==> config.mk <==
export PLATFORM = asap7
export DESIGN_NAME = framed_seq_tx
export DESIGN_NICKNAME = d
export VERILOG_FILES = /design/src/rtl/framed_seq_tx.sv
export SDC_FILE = /design/constraint.sdc
export NUM_CORES = 1
export LEC_CHECK = 0
export ABC_AREA = 0
export BUFFER_PORTS_ARGS = -buffer_cell BUFx2_ASAP7_75t_R
export CAP_MARGIN = 20
export CORE_MARGIN = 0.5
export CORE_UTILIZATION = 40
export CORNER = BC
export CTS_BUF_LIST = BUFx8_ASAP7_75t_R
export CTS_CLUSTER_DIAMETER = 25
export DETAILED_ROUTE_END_ITERATION = 16
export PLACE_DENSITY = 0.6
export SETUP_SLACK_MARGIN = 10.0
export SLEW_MARGIN = 15
export SYNTH_ARGS = -nofsm -noshare
export SYNTH_HDL_FRONTEND = slang
export SYNTH_SLANG_ARGS = --single-unit
==> constraint.sdc <==
# times in ps, capacitances in fF
create_clock -name clk -period 390 [get_ports clk]
set_clock_uncertainty 20 [all_clocks]
set_input_delay 97.5 -clock clk [delete_from_list [all_inputs] [get_ports clk]]
set_output_delay 97.5 -clock clk [all_outputs]
set_load 3 [all_outputs]
==> src/rtl/framed_seq_tx.sv <==
// Serial frame transmitter: 11011 sync marker, MSB-first payload, optional even
// parity and a zero gap, feeding the 11011 sequence detector and an observe pin.
//
// state    | meaning
// S_IDLE   | line low, waiting for start
// S_SYNC   | emitting 1,1,0,1,1
// S_DATA   | emitting latched payload MSB first
// S_PARITY | emitting XOR of payload bits
// S_GAP    | emitting GAP_BITS zero bits, then done
module framed_seq_tx #(
  parameter int CLKS_PER_BIT = 1,
  parameter int GAP_BITS     = 2,
  parameter bit PARITY_EN    = 1'b1
) (
  input  logic       clk,
  input  logic       rst,
  input  logic       start,
  input  logic [7:0] data_in,
  output logic       ser_out,
  output logic       bit_valid,
  output logic       busy,
  output logic       done,
  output logic [7:0] frame_cnt
);

  typedef enum logic [2:0] {
    S_IDLE, S_SYNC, S_DATA, S_PARITY, S_GAP
  } state_t;

  localparam logic [7:0] PRE_LAST = 8'(CLKS_PER_BIT - 1);
  localparam logic [3:0] GAP_LAST = 4'(GAP_BITS - 1);
  localparam logic [4:0] SYNC_PAT = 5'b11011;

  state_t     state_q;
  logic [7:0] pre_q, pre_d;
  logic [3:0] bit_idx_q;
  logic [7:0] shift_q;
  logic       parity_q;
  logic       ser_q, valid_q, busy_q, done_q;
  logic [7:0] cnt_q;
  logic       bit_end;
  logic [2:0] sync_sel;

  always_comb begin
    bit_end  = (pre_q == PRE_LAST);
    pre_d    = bit_end ? 8'd0 : pre_q + 8'd1;
    // SYNC_PAT is sent from bit 4 down; this picks the bit that follows bit_idx_q
    sync_sel = 3'd3 - bit_idx_q[2:0];
  end

  always_ff @(posedge clk or posedge rst) begin
    if (rst) begin
      state_q   <= S_IDLE;
      pre_q     <= 8'd0;
      bit_idx_q <= 4'd0;
      shift_q   <= 8'd0;
      parity_q  <= 1'b0;
      ser_q     <= 1'b0;
      valid_q   <= 1'b0;
      busy_q    <= 1'b0;
      done_q    <= 1'b0;
      cnt_q     <= 8'd0;
    end else begin
      done_q <= 1'b0;
      if (state_q == S_IDLE) begin
        pre_q   <= 8'd0;
        valid_q <= 1'b0;
        ser_q   <= 1'b0;
        if (start) begin
          state_q   <= S_SYNC;
          bit_idx_q <= 4'd0;
          shift_q   <= data_in;
          parity_q  <= ^data_in;
          ser_q     <= SYNC_PAT[4];
          valid_q   <= 1'b1;
          busy_q    <= 1'b1;
        end
      end else if (!bit_end) begin
        pre_q   <= pre_d;
        valid_q <= 1'b0;
      end else begin
        pre_q <= pre_d;
        case (state_q)
          S_SYNC: begin
            valid_q <= 1'b1;
            if (bit_idx_q == 4'd4) begin
              state_q   <= S_DATA;
              bit_idx_q <= 4'd0;
              ser_q     <= shift_q[7];
              shift_q   <= {shift_q[6:0], 1'b0};
            end else begin
              bit_idx_q <= bit_idx_q + 4'd1;
              ser_q     <= SYNC_PAT[sync_sel];
            end
          end
          S_DATA: begin
            if (bit_idx_q == 4'd7) begin
              bit_idx_q <= 4'd0;
              if (PARITY_EN) begin
                state_q <= S_PARITY;
                ser_q   <= parity_q;
                valid_q <= 1'b1;
              end else begin
                state_q <= S_GAP;
                ser_q   <= 1'b0;
                valid_q <= 1'b0;
              end
            end else begin
              bit_idx_q <= bit_idx_q + 4'd1;
              ser_q     <= shift_q[7];
              shift_q   <= {shift_q[6:0], 1'b0};
              valid_q   <= 1'b1;
            end
          end
          S_PARITY: begin
            state_q   <= S_GAP;
            bit_idx_q <= 4'd0;
            ser_q     <= 1'b0;
            valid_q   <= 1'b0;
          end
          S_GAP: begin
            valid_q <= 1'b0;
            ser_q   <= 1'b0;
            if (bit_idx_q == GAP_LAST) begin
              state_q   <= S_IDLE;
              bit_idx_q <= 4'd0;
              busy_q    <= 1'b0;
              done_q    <= 1'b1;
              cnt_q     <= cnt_q + 8'd1;
            end else begin
              bit_idx_q <= bit_idx_q + 4'd1;
            end
          end
          default: state_q <= S_IDLE;
        endcase
      end
    end
  end

  assign ser_out   = ser_q;
  assign bit_valid = valid_q;
  assign busy      = busy_q;
  assign done      = done_q;
  assign frame_cnt = cnt_q;

endmodule

==> asap7_excerpts/config.mk <==
# Excerpt of asap7/config.mk
# The design's config.mk overrides what is set with ?=.
export DONT_USE_CELLS          = *x1p*_ASAP7* *xp*_ASAP7*
export DONT_USE_CELLS          += SDF* ICG*
export PLACE_DENSITY ?= 0.60
export MIN_ROUTING_LAYER       ?= M2
export MIN_CLK_ROUTING_LAYER   ?= M4
export MAX_ROUTING_LAYER       ?= M7
==> asap7_excerpts/tech.lef <==
# Excerpt of asap7/lef/asap7_tech_1x_201209.lef
LAYER M2
  TYPE ROUTING ;
  DIRECTION HORIZONTAL ;
  WIDTH 0.018 ;
  PITCH 0.045 0.036 ;
END M2
LAYER M3
  TYPE ROUTING ;
  DIRECTION VERTICAL ;
  PITCH 0.036 ;
  WIDTH 0.018 ;
END M3
LAYER M4
  TYPE ROUTING ;
  DIRECTION HORIZONTAL ;
  PITCH 0.048 ;
  WIDTH 0.024 ;
END M4
LAYER M5
  TYPE ROUTING ;
  DIRECTION VERTICAL ;
  PITCH 0.048 ;
  WIDTH 0.024 ;
END M5
LAYER M6
  TYPE ROUTING ;
  DIRECTION HORIZONTAL ;
  PITCH 0.064 ;
  WIDTH 0.032 ;
END M6
LAYER M7
  TYPE ROUTING ;
  DIRECTION VERTICAL ;
  PITCH 0.064 ;
  WIDTH 0.032 ;
  TYPE ROUTING ;
  DIRECTION VERTICAL ;
END M7
# Excerpt of asap7/lef/asap7sc7p5t_28_R_1x_220121a.lef
SITE asap7sc7p5t
  CLASS CORE ;
  SIZE 0.054 BY 0.270 ;
END asap7sc7p5t
==> asap7_excerpts/setRC.tcl <==
# Excerpt of asap7/setRC.tcl
# Resistance in kohm and capacitance in fF, per um of wire. Final timing uses extracted values instead.
set_layer_rc -layer M2 -resistance 4.62311E-02 -capacitance 1.84542E-01
set_layer_rc -layer M3 -resistance 3.63251E-02 -capacitance 1.53955E-01
set_layer_rc -layer M4 -resistance 2.03083E-02 -capacitance 1.89434E-01
set_layer_rc -layer M5 -resistance 1.93005E-02 -capacitance 1.71593E-01
set_layer_rc -layer M6 -resistance 1.18619E-02 -capacitance 1.76146E-01
set_layer_rc -layer M7 -resistance 1.25311E-02 -capacitance 1.47030E-01
set_wire_rc -signal -resistance 3.23151E-02 -capacitance 1.73323E-01
set_wire_rc -clock -resistance 5.13971E-02 -capacitance 1.44549E-01
==> asap7_excerpts/cells.lib <==
/* An excerpt, not the whole library; the values are those that the flow read. It holds, for a
   selection of cell families, the type with the most instances after synthesis of run 1. It also
   covers part of the worst setup path after layout of run 1. Some of that path's arcs have their
   delay table, in full. All files have the units and conditions of the first. Other cells,
   attributes and tables are omitted. */
/* asap7/lib/NLDM/asap7sc7p5t_AO_RVT_FF_nldm_211120.lib.gz */
library (asap7sc7p5t_AO_RVT_FF_nldm_211120) {
  delay_model : table_lookup;
  capacitive_load_unit (1,ff);
  leakage_power_unit : "1pW";
  time_unit : "1ps";
  voltage_unit : "1V";
  nom_temperature : 0;
  nom_voltage : 0.77;
  operating_conditions (PVT_0P77V_0C) {
    process : 1;
    temperature : 0;
    voltage : 0.77;
  }
  cell (AO21x1_ASAP7_75t_R) {
    area : 0.08748;
    leakage_power () {
      value : 82.0151;
    }
    pin (Y) {
      direction : output;
      function : "(A1 * A2) + (B)";
    }
    pin (A1) {
      direction : input;
      capacitance : 0.620008;
    }
    pin (A2) {
      direction : input;
      capacitance : 0.634173;
    }
    pin (B) {
      direction : input;
      capacitance : 0.634463;
    }
  }
}
/* asap7/lib/NLDM/asap7sc7p5t_INVBUF_RVT_FF_nldm_220122.lib.gz */
library (asap7sc7p5t_INVBUF_RVT_FF_nldm_211120) {
  cell (INVx1_ASAP7_75t_R) {
    area : 0.04374;
    leakage_power () {
      value : 32.6162;
    }
    pin (Y) {
      direction : output;
      function : "!A";
    }
    pin (A) {
      direction : input;
      capacitance : 0.683716;
    }
  }
}
/* asap7/lib/NLDM/asap7sc7p5t_OA_RVT_FF_nldm_211120.lib.gz */
library (asap7sc7p5t_OA_RVT_FF_nldm_211120) {
  cell (OA21x2_ASAP7_75t_R) {
    area : 0.10206;
    leakage_power () {
      value : 118.393;
    }
    pin (Y) {
      direction : output;
      function : "(A1 * B) + (A2 * B)";
    }
    pin (A1) {
      direction : input;
      capacitance : 0.618357;
    }
    pin (A2) {
      direction : input;
      capacitance : 0.64849;
    }
    pin (B) {
      direction : input;
      capacitance : 0.636321;
    }
  }
}
/* asap7/lib/NLDM/asap7sc7p5t_SIMPLE_RVT_FF_nldm_211120.lib.gz */
library (asap7sc7p5t_SIMPLE_RVT_FF_nldm_250407) {
  lu_table_template (delay_template_7x7) {
    variable_1 : input_net_transition;
    variable_2 : total_output_net_capacitance;
  }
  cell (NAND2x1_ASAP7_75t_R) {
    area : 0.08748;
    cell_leakage_power : 73.0228;
    leakage_power () {
      value : 73.0228;
    }
    pin (Y) {
      direction : output;
      function : "(!A) + (!B)";
    }
    pin (A) {
      direction : input;
      capacitance : 1.07898;
    }
    pin (B) {
      direction : input;
      capacitance : 1.08055;
    }
  }
  cell (NAND3x1_ASAP7_75t_R) {
    area : 0.16038;
    pin (Y) {
      direction : output;
      function : "(!A) + (!B) + (!C)";
      timing () {
        related_pin : "C";
        timing_sense : negative_unate;
        timing_type : combinational;
        cell_rise (delay_template_7x7) {
          index_1 ("5, 10, 20, 40, 80, 160, 320");
          index_2 ("0.72, 1.44, 2.88, 5.76, 11.52, 23.04, 46.08");
          values ( \
            "10.8829, 12.9302, 16.903, 24.6576, 39.9629, 70.4308, 131.238", \
            "12.5021, 14.5585, 18.5541, 26.3416, 41.675, 72.1383, 132.94", \
            "15.8824, 17.9823, 21.9882, 29.7872, 45.1398, 75.6338, 136.461", \
            "21.3146, 23.981, 28.7165, 36.8085, 52.1741, 82.6925, 143.536", \
            "29.3303, 32.8168, 38.9206, 49.321, 66.3438, 96.8911, 157.764", \
            "41.6878, 46.1812, 53.8823, 67.5979, 89.7058, 125.17, 186.273", \
            "61.5529, 67.1252, 77.2317, 94.8229, 123.673, 170.141, 242.451" \
          );
        }
      }
    }
    pin (A) {
      direction : input;
      capacitance : 1.42068;
    }
    pin (B) {
      direction : input;
      capacitance : 1.38196;
    }
    pin (C) {
      direction : input;
      capacitance : 1.33341;
    }
  }
}
/* asap7/lib/NLDM/asap7sc7p5t_SEQ_RVT_FF_nldm_220123.lib */
library (asap7sc7p5t_SEQ_RVT_FF_nldm_220123) {
  lu_table_template (delay_template_7x7) {
    variable_1 : input_net_transition;
    variable_2 : total_output_net_capacitance;
  }
  cell (DFFASRHQNx1_ASAP7_75t_R) {
    area : 0.37908;
    leakage_power () {
      value : 190.671;
    }
    pin (QN) {
      direction : output;
      function : "IQN";
      timing () {
        related_pin : "CLK";
        timing_sense : non_unate;
        timing_type : rising_edge;
        cell_fall (delay_template_7x7) {
          index_1 ("5, 10, 20, 40, 80, 160, 320");
          index_2 ("0.72, 1.44, 2.88, 5.76, 11.52, 23.04, 46.08");
          values ( \
            "36.5224, 40.4407, 46.7566, 56.3899, 71.9257, 99.6584, 153.253", \
            "38.0546, 41.9779, 48.2945, 57.9249, 73.4601, 101.169, 154.744", \
            "40.8568, 44.7739, 51.0991, 60.73, 76.2625, 103.966, 157.508", \
            "45.0069, 48.9207, 55.2367, 64.8754, 80.4174, 108.155, 161.747", \
            "50.5199, 54.4289, 60.7485, 70.3828, 85.9414, 113.695, 167.257", \
            "57.7569, 61.6462, 67.9493, 77.5765, 93.1119, 120.851, 174.49", \
            "66.8251, 70.6945, 76.9778, 86.5942, 102.135, 129.85, 183.41" \
          );
        }
      }
    }
    pin (CLK) {
      direction : input;
      capacitance : 0.503152;
    }
    pin (D) {
      direction : input;
      capacitance : 0.623429;
    }
    pin (RESETN) {
      direction : input;
      capacitance : 0.802909;
    }
    pin (SETN) {
      direction : input;
      capacitance : 1.16446;
    }
    ff (IQN,IQNN) {
      clear : "!SETN";
      clocked_on : "CLK";
      next_state : "!D";
      preset : "!RESETN";
    }
  }
}
# Word-level counts from Yosys, hierarchy flattened
# Memories as Yosys holds them, arrays and structs flattened.
# Index checks and enable logic that the tools add are counted.
# Widths: inputs -> output; s select.
totals:
  mem_count: 1
  ff_bits: 36
  rom_bits: 8
memory_table:
  columns: ["memory", "words", "width", "read_ports", "rd_ports_with_merged_regs", "write_ports", "line", "text"]
  rows:
  - ["(no name shown)", 8, 1, 1, 0, 0, "93", "ser_q <= SYNC_PAT[sync_sel];"]
op_classes:
  add_sub_neg: 4
  n_eq_ne: 13
  order_cmp: 1
  n_reduce_logical: 18
  bitwise_logic: 1
  n_mux: 41
op_table:
  columns: ["operator", "n"]
  rows:
  - ["$mux 8", 7]
  - ["$mux 4", 6]
  - ["$mux 3", 6]
  - ["$mux 1", 17]
  - ["$add 8x1->8 const B", 2]
  - ["$pmux 4 s4", 1]
  - ["$pmux 8 s2", 1]
  - ["$ne 3x3->1 const B", 4]
  - ["$pmux 3 s4", 1]
  - ["$reduce_and 5->1", 2]
  - ["$eq 4x3->1 const B", 2]
  - ["$logic_not 8->1", 1]
  - ["$reduce_and 4->1", 2]
  - ["$reduce_xor 8->1", 1]
  - ["$eq 3x2->1 const B", 2]
  - ["$reduce_bool 2->1", 3]
  - ["$reduce_bool 5->1", 1]
  - ["$add 4x1->4 const B", 1]
  - ["$eq 4x1->1 const B", 1]
  - ["$lt 3x4->1 const B", 1]
  - ["$ne 4x3->1 const B", 1]
  - ["$reduce_and 2->1", 2]
  - ["$reduce_bool 4->1", 1]
  - ["$reduce_or 2->1", 2]
  - ["other kinds (10)", 10]

# Longest topological paths before layout
# Gate-level depths: netlist of run 1.
logic_depth:
  ltp_word: 7
  depth_mapped: 7

# Worst setup path after synthesis of run 1
# OpenSTA, ideal clock, no wires.
synth_timing:
  path_type: "input port to flip-flop"
  startpoint: "in start"
  endpoint: "reg shift_q[0]"
  stages: 6
  setup_slack_ps: 146.3
  required_time_ps: 354.5
  t_arrival_ps: 208.2
  cell_sequence: "BUFx2 > OAI21x1 > AO21x1 > BUFx2 > NOR2x1 > OAI21x1"
synth_via:
  elab_chain_cells: 2
synth_lines:
  columns: ["element", "line", "text"]
  rows:
  - ["start, declared", "17", "input logic start,"]
  - ["$ne 2x2->1 (no source line)", null, null]
  - ["$reduce_and 5->1 (no source line)", null, null]
  - ["end signal, assigned", "72", "shift_q <= data_in;"]
  - ["end signal, assigned", "90", "shift_q <= {shift_q[6:0], 1'b0};"]
  - ["end signal, assigned", "111", "shift_q <= {shift_q[6:0], 1'b0};"]
  - ["end, declared", "37", "logic [7:0] shift_q;"]
# Every way passes these cells.
# A chain may end at the register's enable or synchronous reset.

# Worst setup path after layout of run 1
layout_timing:
  startpoint: "reg state_q[1]"
  endpoint: "reg shift_q[7]"
layout_via:
  elab_chain_cells: 4
  elab_cells_between_ends: 12
layout_lines:
  columns: ["element", "line", "text"]
  rows:
  - ["start, declared", "34", "state_t state_q;"]
  - ["start signal, assigned", "53", "state_q <= S_IDLE;"]
  - ["start signal, assigned", "70", "state_q <= S_SYNC;"]
  - ["start signal, assigned", "87", "state_q <= S_DATA;"]
  - ["$eq 3x2->1 / $eq 3x1->1 (equally long branches)", "83", "case (state_q)"]
  - ["$pmux 8 s2", "83", null]
  - ["$mux 8", "78", "end else if (!bit_end) begin"]
  - ["$mux 8", "65", "if (state_q == S_IDLE) begin"]
# Several ways; a longest one is shown, not always the timed one. The select of a mux whose other input is x is not followed.

# Cells and area after synthesis of run 1, for the excerpt's cell types
synth_cells_by_type:
  columns: ["lib_cell", "n", "total_area_um2"]
  rows:
  - ["DFFASRHQNx1", 36, 13.647]
  - ["INVx1", 21, 0.919]
  - ["AO21x1", 16, 1.400]
  - ["OA21x2", 15, 1.531]
  - ["NAND2x1", 14, 1.225]
  - ["NAND3x1", 1, 0.160]
  - ["other types (32)", 124, 13.807]
  - ["total", 227, 32.688]

# Slew, load and delay along the final worst setup path of run 1
# Extracted parasitics: loads include the wires, and delays are computed at the effective capacitance, not at the whole load.
layout_launch:
  path_type: "flip-flop to flip-flop"
  launch_clk_at_ps: 35.9
layout_path_arcs:
  columns: ["lib_cell", "arc", "edges", "input_wire_delay_ps", "in_slew_ps", "load_fF", "arc_delay_ps"]
  rows:
  - ["DFFASRHQNx1", "CLK -> QN", "rise -> fall", 0.0, 12.0, 14.09, 78.6]
  - ["NAND3x1", "C -> Y", "fall -> rise", 0.6, 84.4, 8.10, 57.0]
  - ["OA21x2", "B -> Y", "rise -> rise", 0.4, 71.8, 8.13, 34.8]
  - ["NOR2x1", "A -> Y", "rise -> fall", 0.9, 30.4, 11.06, 37.7]
  - ["AOI21x1", "A1 -> Y", "fall -> rise", 3.6, 68.1, 0.72, 14.0]
layout_path_end:
  t_arrival_ps: 263.6
  required_time_ps: 390.8
  setup_slack_ps: 127.2

==> flow_summary.toml, run 1 <==
[run_status]
outcome = "completed"

[yosys]
fraction_of_synthesized_cell_area_in_xor_and_xnor_cells_pct = 8.56
yosys.cell_types.count = 38
seq_area_frac_synth_pct = 41.7
synth-main-ff-cell = "DFFASRHQNx1"
synth_async_sr_flop_share_pct = 100
synth_simple_gate_area_share_pct = 24.8
synthCells = 227
synth-seq-cells = 36
average_cell_area_after_synthesis_um2 = 0.144
yosys_warnings = 1
synthesis.area_um2 = 32.7
dominant_combinational_cell_family_by_area_after_synthesis = "simple AND/OR/NAND/NOR gates"
synth_fa_ha_area_share_pct = 0
synth_compound_area_share_pct = 18.2

[route]
drc = 0
antenna_violating_nets_post_route = 0
drt_iter0_markers = 81
route.final.wire_length_um = 503
routed-via-count = 2122
dr_pass1_iterations = 3
detail_route.vias_per_cell = 6.13
route.detailed.wl_per_inst_um = 1.45

[floorplanning]
die_height_um = 10.0
design.die.area_um2 = 101
ioPinCount = 23
floorplan.initialDensity_pct = 40.9
die_outline_width_um = 10.0
rows = 33
core_region_area_um2 = 79.9

[sta]
clock.fmax_ghz = 3.81
finalCriticalPeriod_ps = 263
finalMaxSlewViolations = 0
postLayoutSetupSlackWorst_ps = 127
min_period_over_period_pct = 67.4
worst_slew_pin_slew_ps = 96.4
setup_viol_count_final = 0
timing_hold_violations_final = 0
slew_headroom_pct = 69.9
unrepaired_setup_endpoints_after_global_routing = "no"
fin_setup_tns_ps = 0

[clock_tree]
cts_tree = "done"
ctsResizeCount = 0
worstSkewPairLatency_ps = 36
root_buffer = "BUFx8"
clk_path_buf_depth = 2
cts.hold.buffers_added = 0
tritoncts.num_buffers = 5
worst_setup_hold_path_clk_slew_ps = 12
clock_sinks = 36
postCtsSetupBuffers = 0
htree_levels = 2

[power]
p_sw_mw = 0.269
p_seq_share_pct = 31.9
p_leak_nw = 19.2
power.share.clock_pct = 16.4
p_int_mw = 0.375
power_frac_comb_pct = 51.7
switching_share_pct = 41.7
power-per-cell-area_mw_per_mm2 = 17100
max-vdd-ir-drop_mv = 3.98

[worst_setup_path]
cp.required_ps = 391
timing.reg2reg.worst_path_depth = 4
r2r_slack_ps = 127
worst_setup_path_start_kind = "flop"
critical_path_arrival_ps = 264
timing.rr.start = "state_q[1]$_DFFE_PP0P_"
worstSetupEndpointType = "flop"
critical_path.cell_chain = "NAND3x1 > OA21x2 > NOR2x1 > AOI21x1"
critical_path.slowest_cell = "DFFASRHQNx1"
path_max_fanout = 16
r2r-end = "shift_q[7]$_DFFE_PP0P_"
cpPeakStageDelay_ps = 79
worst-setup-path-type = "reg -> reg"

[hold_path]
worstHoldEndpoint = "shift_q[0]$_DFFE_PP0P_"
hold-path-cell-count = 1
timing.hold.worst.start = "shift_q[0]$_DFFE_PP0P_"
hold_path.class = "reg -> reg"

[placement]
preCtsSetupSlack_ps = 128
numPortBuffers = 22
detailed_place_hpwl_um = 380
placed_standard_cell_area_um2 = 36.7
gp_congestion = 0.551

[grt]
grt_pass1_vias = 1941
first_pass_grt_wire_length_um = 852
overflow = 0
track_usage_pct = 6.59
grt_start_max_net_pins = 37

[run]
timing.max_cap.violations = 0

[layout]
nNetsFinal = 291
layout_cell_share_with_drive_strength_beyond_1_pct = 30.7
n_fill_cell = 432
final_area_um2 = 37.7
synthToLayoutAreaGrowth_pct = 15.3
insertedDiodeCount = 0
-- cell usage in the layout, fill, tap and decap left out, drive strengths merged, types with 4 or more instances in the layout --
master / count
OR4: 7
AND3: 10
DFFASRHQN: 36
AND4: 6
AO21: 16
NOR2: 12
OA21: 15
XNOR2: 13
NAND2: 16
OAI21: 6
BUF: 29
XOR2: 4
OR2: 4
AND2: 11
AOI21: 11
INV: 23
OR3: 14
TIEHI: 36
-- synthesized netlist by cell type (all sizes together) (4+ instances only) --
cell / n / area share [%]
AND2: 11 / 2.9
AND3: 10 / 2.7
AND4: 6 / 2.0
AO21: 16 / 4.3
AOI21: 11 / 3.9
BUF: 13 / 3.7
DFFASRHQN: 36 / 42
INV: 21 / 2.8
NAND2: 16 / 4.6
NOR2: 12 / 3.2
OA21: 15 / 4.7
OAI21: 6 / 2.1
OR2: 4 / 1.2
OR3: 14 / 4.1
OR4: 7 / 2.3
XNOR2: 13 / 6.6
XOR2: 4 / 2.0
-- kinds of logic (layout without fill, tap and decap cells) --
group,Yosys count,in the layout
AO/OA/AOI/OAI,55,55
XOR/XNOR,17,17
AND/OR/NAND/NOR,84,84
flip-flops,36,36
buffers and inverters,34,52
other,1,36
-- metal layers --
layer | up-vias | GRT usage [%] | wire length (µm)
M1 | 829 | - | -
M2 | 1194 | 17.0 | 229
M3 | 79 | 11.8 | 234
M4 | 20 | 1.68 | 26
M5 | 0 | 2.04 | 12
M6 | 0 | 0 | 0
M7 | - | 0 | 0
-- critical path: cells and delay by family (launching register included) --
| kind | cells | cell delay (ps) |
|---|---|---|
| simple gates | 2 | 95 |
| flops | 1 | 79 |
| compound gates | 2 | 49 |
-- worst max path at each step --
stage,from,to,slack (ps)
4_1_cts,state_q[1]$_DFFE_PP0P_,shift_q[0]$_DFFE_PP0P_,128
5_1_grt,state_q[1]$_DFFE_PP0P_,shift_q[6]$_DFFE_PP0P_,118
6_report,state_q[1]$_DFFE_PP0P_,shift_q[7]$_DFFE_PP0P_,127
3_5_place_dp,state_q[1]$_DFFE_PP0P_,shift_q[0]$_DFFE_PP0P_,128
3_3_place_gp,state_q[1]$_DFFE_PP0P_,shift_q[0]$_DFFE_PP0P_,132
2_1_floorplan,start,shift_q[0]$_DFFE_PP0P_,146
-- layout make-up --
class	instances	area [µm²]	area share, %
tie	36	1.57	4.18
timing repair buffer	24	1.78	4.72
clock buffer	5	0.875	2.32
sequential	36	13.6	36.2
tap	66	1.92	5.11
inverter	21	0.919	2.44
multi-input combinational	156	16.9	44.7
clock inverter	2	0.102	0.271
-- power groups by stage --
stage          Combinational (mW)  Sequential (mW)  Clock (mW)
2_1_floorplan               0.341            0.184           0
3_3_place_gp                0.333            0.208           0
3_5_place_dp                0.333            0.208           0
4_1_cts                     0.334            0.206       0.108
5_1_grt                     0.349            0.209       0.112
6_report                    0.333            0.206       0.106
-- metrics by stage --
step	instances	total power, mW	hold WS, ps	utilization [%]
final	346	0.644	19.1	47.2
after global routing	346	0.670	20.2	47.2
after CTS	346	0.647	19.3	47.2
after detailed placement	339	0.542	18.4	45.9
after global placement	339	0.541	18.5	45.9
after floorplan	262	0.525	16.8	-
-- flip-flops by register name, summed over array words and instances, names as in the netlist, 3 cells and up --
name,cells
frame_cnt,8
bit_idx_q,4
shift_q,8
pre_q,8
state_q,3
Power figures use the tool's default switching activity.
==> run 2, diff against run 1 <==
==> constraint.sdc (replaced) <==
# times in ps, capacitances in fF
create_clock -name clk -period 250 [get_ports clk]
set_clock_uncertainty 20 [all_clocks]
set_input_delay 62.5 -clock clk [delete_from_list [all_inputs] [get_ports clk]]
set_output_delay 62.5 -clock clk [all_outputs]
set_load 3 [all_outputs]
==> run 2 against run 1 <==
Sequential power grew 48%; total power up 64%; final cell count increased by 2.9%; via count grew 4.4%; core utilization up 1.3 points.
==> flow_summary.toml, run 2 (synthesized netlist as in run 1, its figures left out) <==
[run_status]
outcome = "completed"

[placement]
post-place-cells = 348
detailed_place_hpwl_um = 409
numPortBuffers = 22
preCtsSetupSlack_ps = 17.8
placed_standard_cell_area_um2 = 37.5
gp_congestion = 0.558

[floorplanning]
floorplan.initialDensity_pct = 40.9
design.die.area_um2 = 101
core_region_area_um2 = 79.9
die_height_um = 10.0
ioPinCount = 23
die_outline_width_um = 10.0
rows = 33

[route]
detail_route.vias_per_cell = 6.22
routed-via-count = 2215
dr_pass1_iterations = 3
detail_route.wirelength.m2_um = 236
drc = 0
m4WireLength_um = 30
route.final.wire_length_um = 547
route.detailed.wl_per_inst_um = 1.54
routed-wl-m3_um = 264
drt_iter0_markers = 35
antenna_violating_nets_post_route = 0

[worst_setup_path]
timing.reg2reg.worst_path_depth = 5
r2r-end = "frame_cnt[7]$_DFFE_PP0P_"
worstSetupEndpointType = "flop"
cp.required_ps = 252
critical_path_arrival_ps = 236
path_max_fanout = 9
crit_end = "frame_cnt[7]$_DFFE_PP0P_"
worst_setup_path_start_kind = "flop"
timing.rr.start = "bit_idx_q[3]$_DFFE_PP0P_"
worst-setup-path-type = "reg -> reg"
r2r_slack_ps = 16
cp-startpoint = "bit_idx_q[3]$_DFFE_PP0P_"

[sta]
postLayoutSetupSlackWorst_ps = 15.8
slew_headroom_pct = 74.0
worst_slew_pin_slew_ps = 83.3
fin_setup_tns_ps = 0
setup_viol_count_final = 0
clock.fmax_ghz = 4.27
hold-worst-slack_ps = 18.7
unrepaired_setup_endpoints_after_global_routing = "no"
finalMaxSlewViolations = 0
min_period_over_period_pct = 93.7
finalCriticalPeriod_ps = 234
timing_hold_violations_final = 0

[power]
max-vdd-ir-drop_mv = 5.06
total_power_mw = 1.06
power-per-cell-area_mw_per_mm2 = 27300
p_leak_nw = 20.5

[layout]
multi_input_area_um2 = 16.9
layout_cell_share_with_drive_strength_beyond_1_pct = 33.1
n_fill_cell = 432
area_used_by_sequential_logic_in_the_layout_um2 = 13.6
utilization_pct = 48.4
nNetsFinal = 300
non_filler_cells_in_the_finished_layout = 356
most-common-layout-cells = "36 x DFFASRHQNx1, 36 x TIEHIx1, 23 x INVx1"
synthToLayoutAreaGrowth_pct = 18.3
insertedDiodeCount = 0
final_area_um2 = 38.7

[clock_tree]
clk_path_buf_depth = 2
worstSkewPairLatency_ps = 36
worst_setup_hold_path_clk_slew_ps = 12
postCtsSetupBuffers = 0
htree_levels = 2
ctsResizeCount = 0
cts.hold.buffers_added = 0
tritoncts.num_buffers = 5
cts_tree = "done"
root_buffer = "BUFx8"
clock_sinks = 36

[run]
timing.max_cap.violations = 0

[grt]
grt_start_max_net_pins = 37
overflow = 0
grt_pass1_vias = 2044
track_usage_pct = 7.20
first_pass_grt_wire_length_um = 920

[hold_path]
hold_path.class = "reg -> reg"
[run 2: layout make-up]
type / instances / share of cell area, %
tap: 66 / 4.98
clock inverter: 2 / 0.226
timing repair buffer: 33 / 6.63
tie: 36 / 4.07
multi-input combinational: 156 / 43.7
clock buffer: 6 / 2.71
sequential: 36 / 35.3
inverter: 21 / 2.37
[run 2: where the power goes]
part | total [mW] | switching, mW | internal [mW]
clock network | 0.186 | 0.0759 | 0.110
logic | 0.567 | 0.304 | 0.263
registers | 0.305 | 0.0563 | 0.248
[run 2: worst min path at each step]
| stage | endpoint | startpoint | cells past startpoint | slack [ps] |
|---|---|---|---|---|
| 6_report | shift_q[0]$_DFFE_PP0P_ | shift_q[0]$_DFFE_PP0P_ | 1 | 19 |
| 5_1_grt | shift_q[0]$_DFFE_PP0P_ | shift_q[0]$_DFFE_PP0P_ | 1 | 20 |
| 4_1_cts | shift_q[0]$_DFFE_PP0P_ | shift_q[0]$_DFFE_PP0P_ | 1 | 19 |
| 3_5_place_dp | shift_q[0]$_DFFE_PP0P_ | shift_q[0]$_DFFE_PP0P_ | 1 | 18 |
| 3_3_place_gp | shift_q[0]$_DFFE_PP0P_ | shift_q[0]$_DFFE_PP0P_ | 1 | 18 |
| 2_1_floorplan | shift_q[0]$_DFFE_PP0P_ | shift_q[0]$_DFFE_PP0P_ | 1 | 17 |
[run 2: metal layers]
metal	vias to the layer above	GRT usage [%]	part of all wire (%)
M7	-	0	0
M3	95	13.5	48
M1	848	-	-
M5	0	2.51	2.9
M2	1250	17.6	43
M4	22	1.72	5.5
M6	0	0	0
[run 2: critical path, cell delays in order (launching register included)]
cell         delay [ps]
DFFASRHQNx1          56
NAND2x2              13
OR3x2                29
OR4x1                47
OR5x1                42
XNOR2x1              10
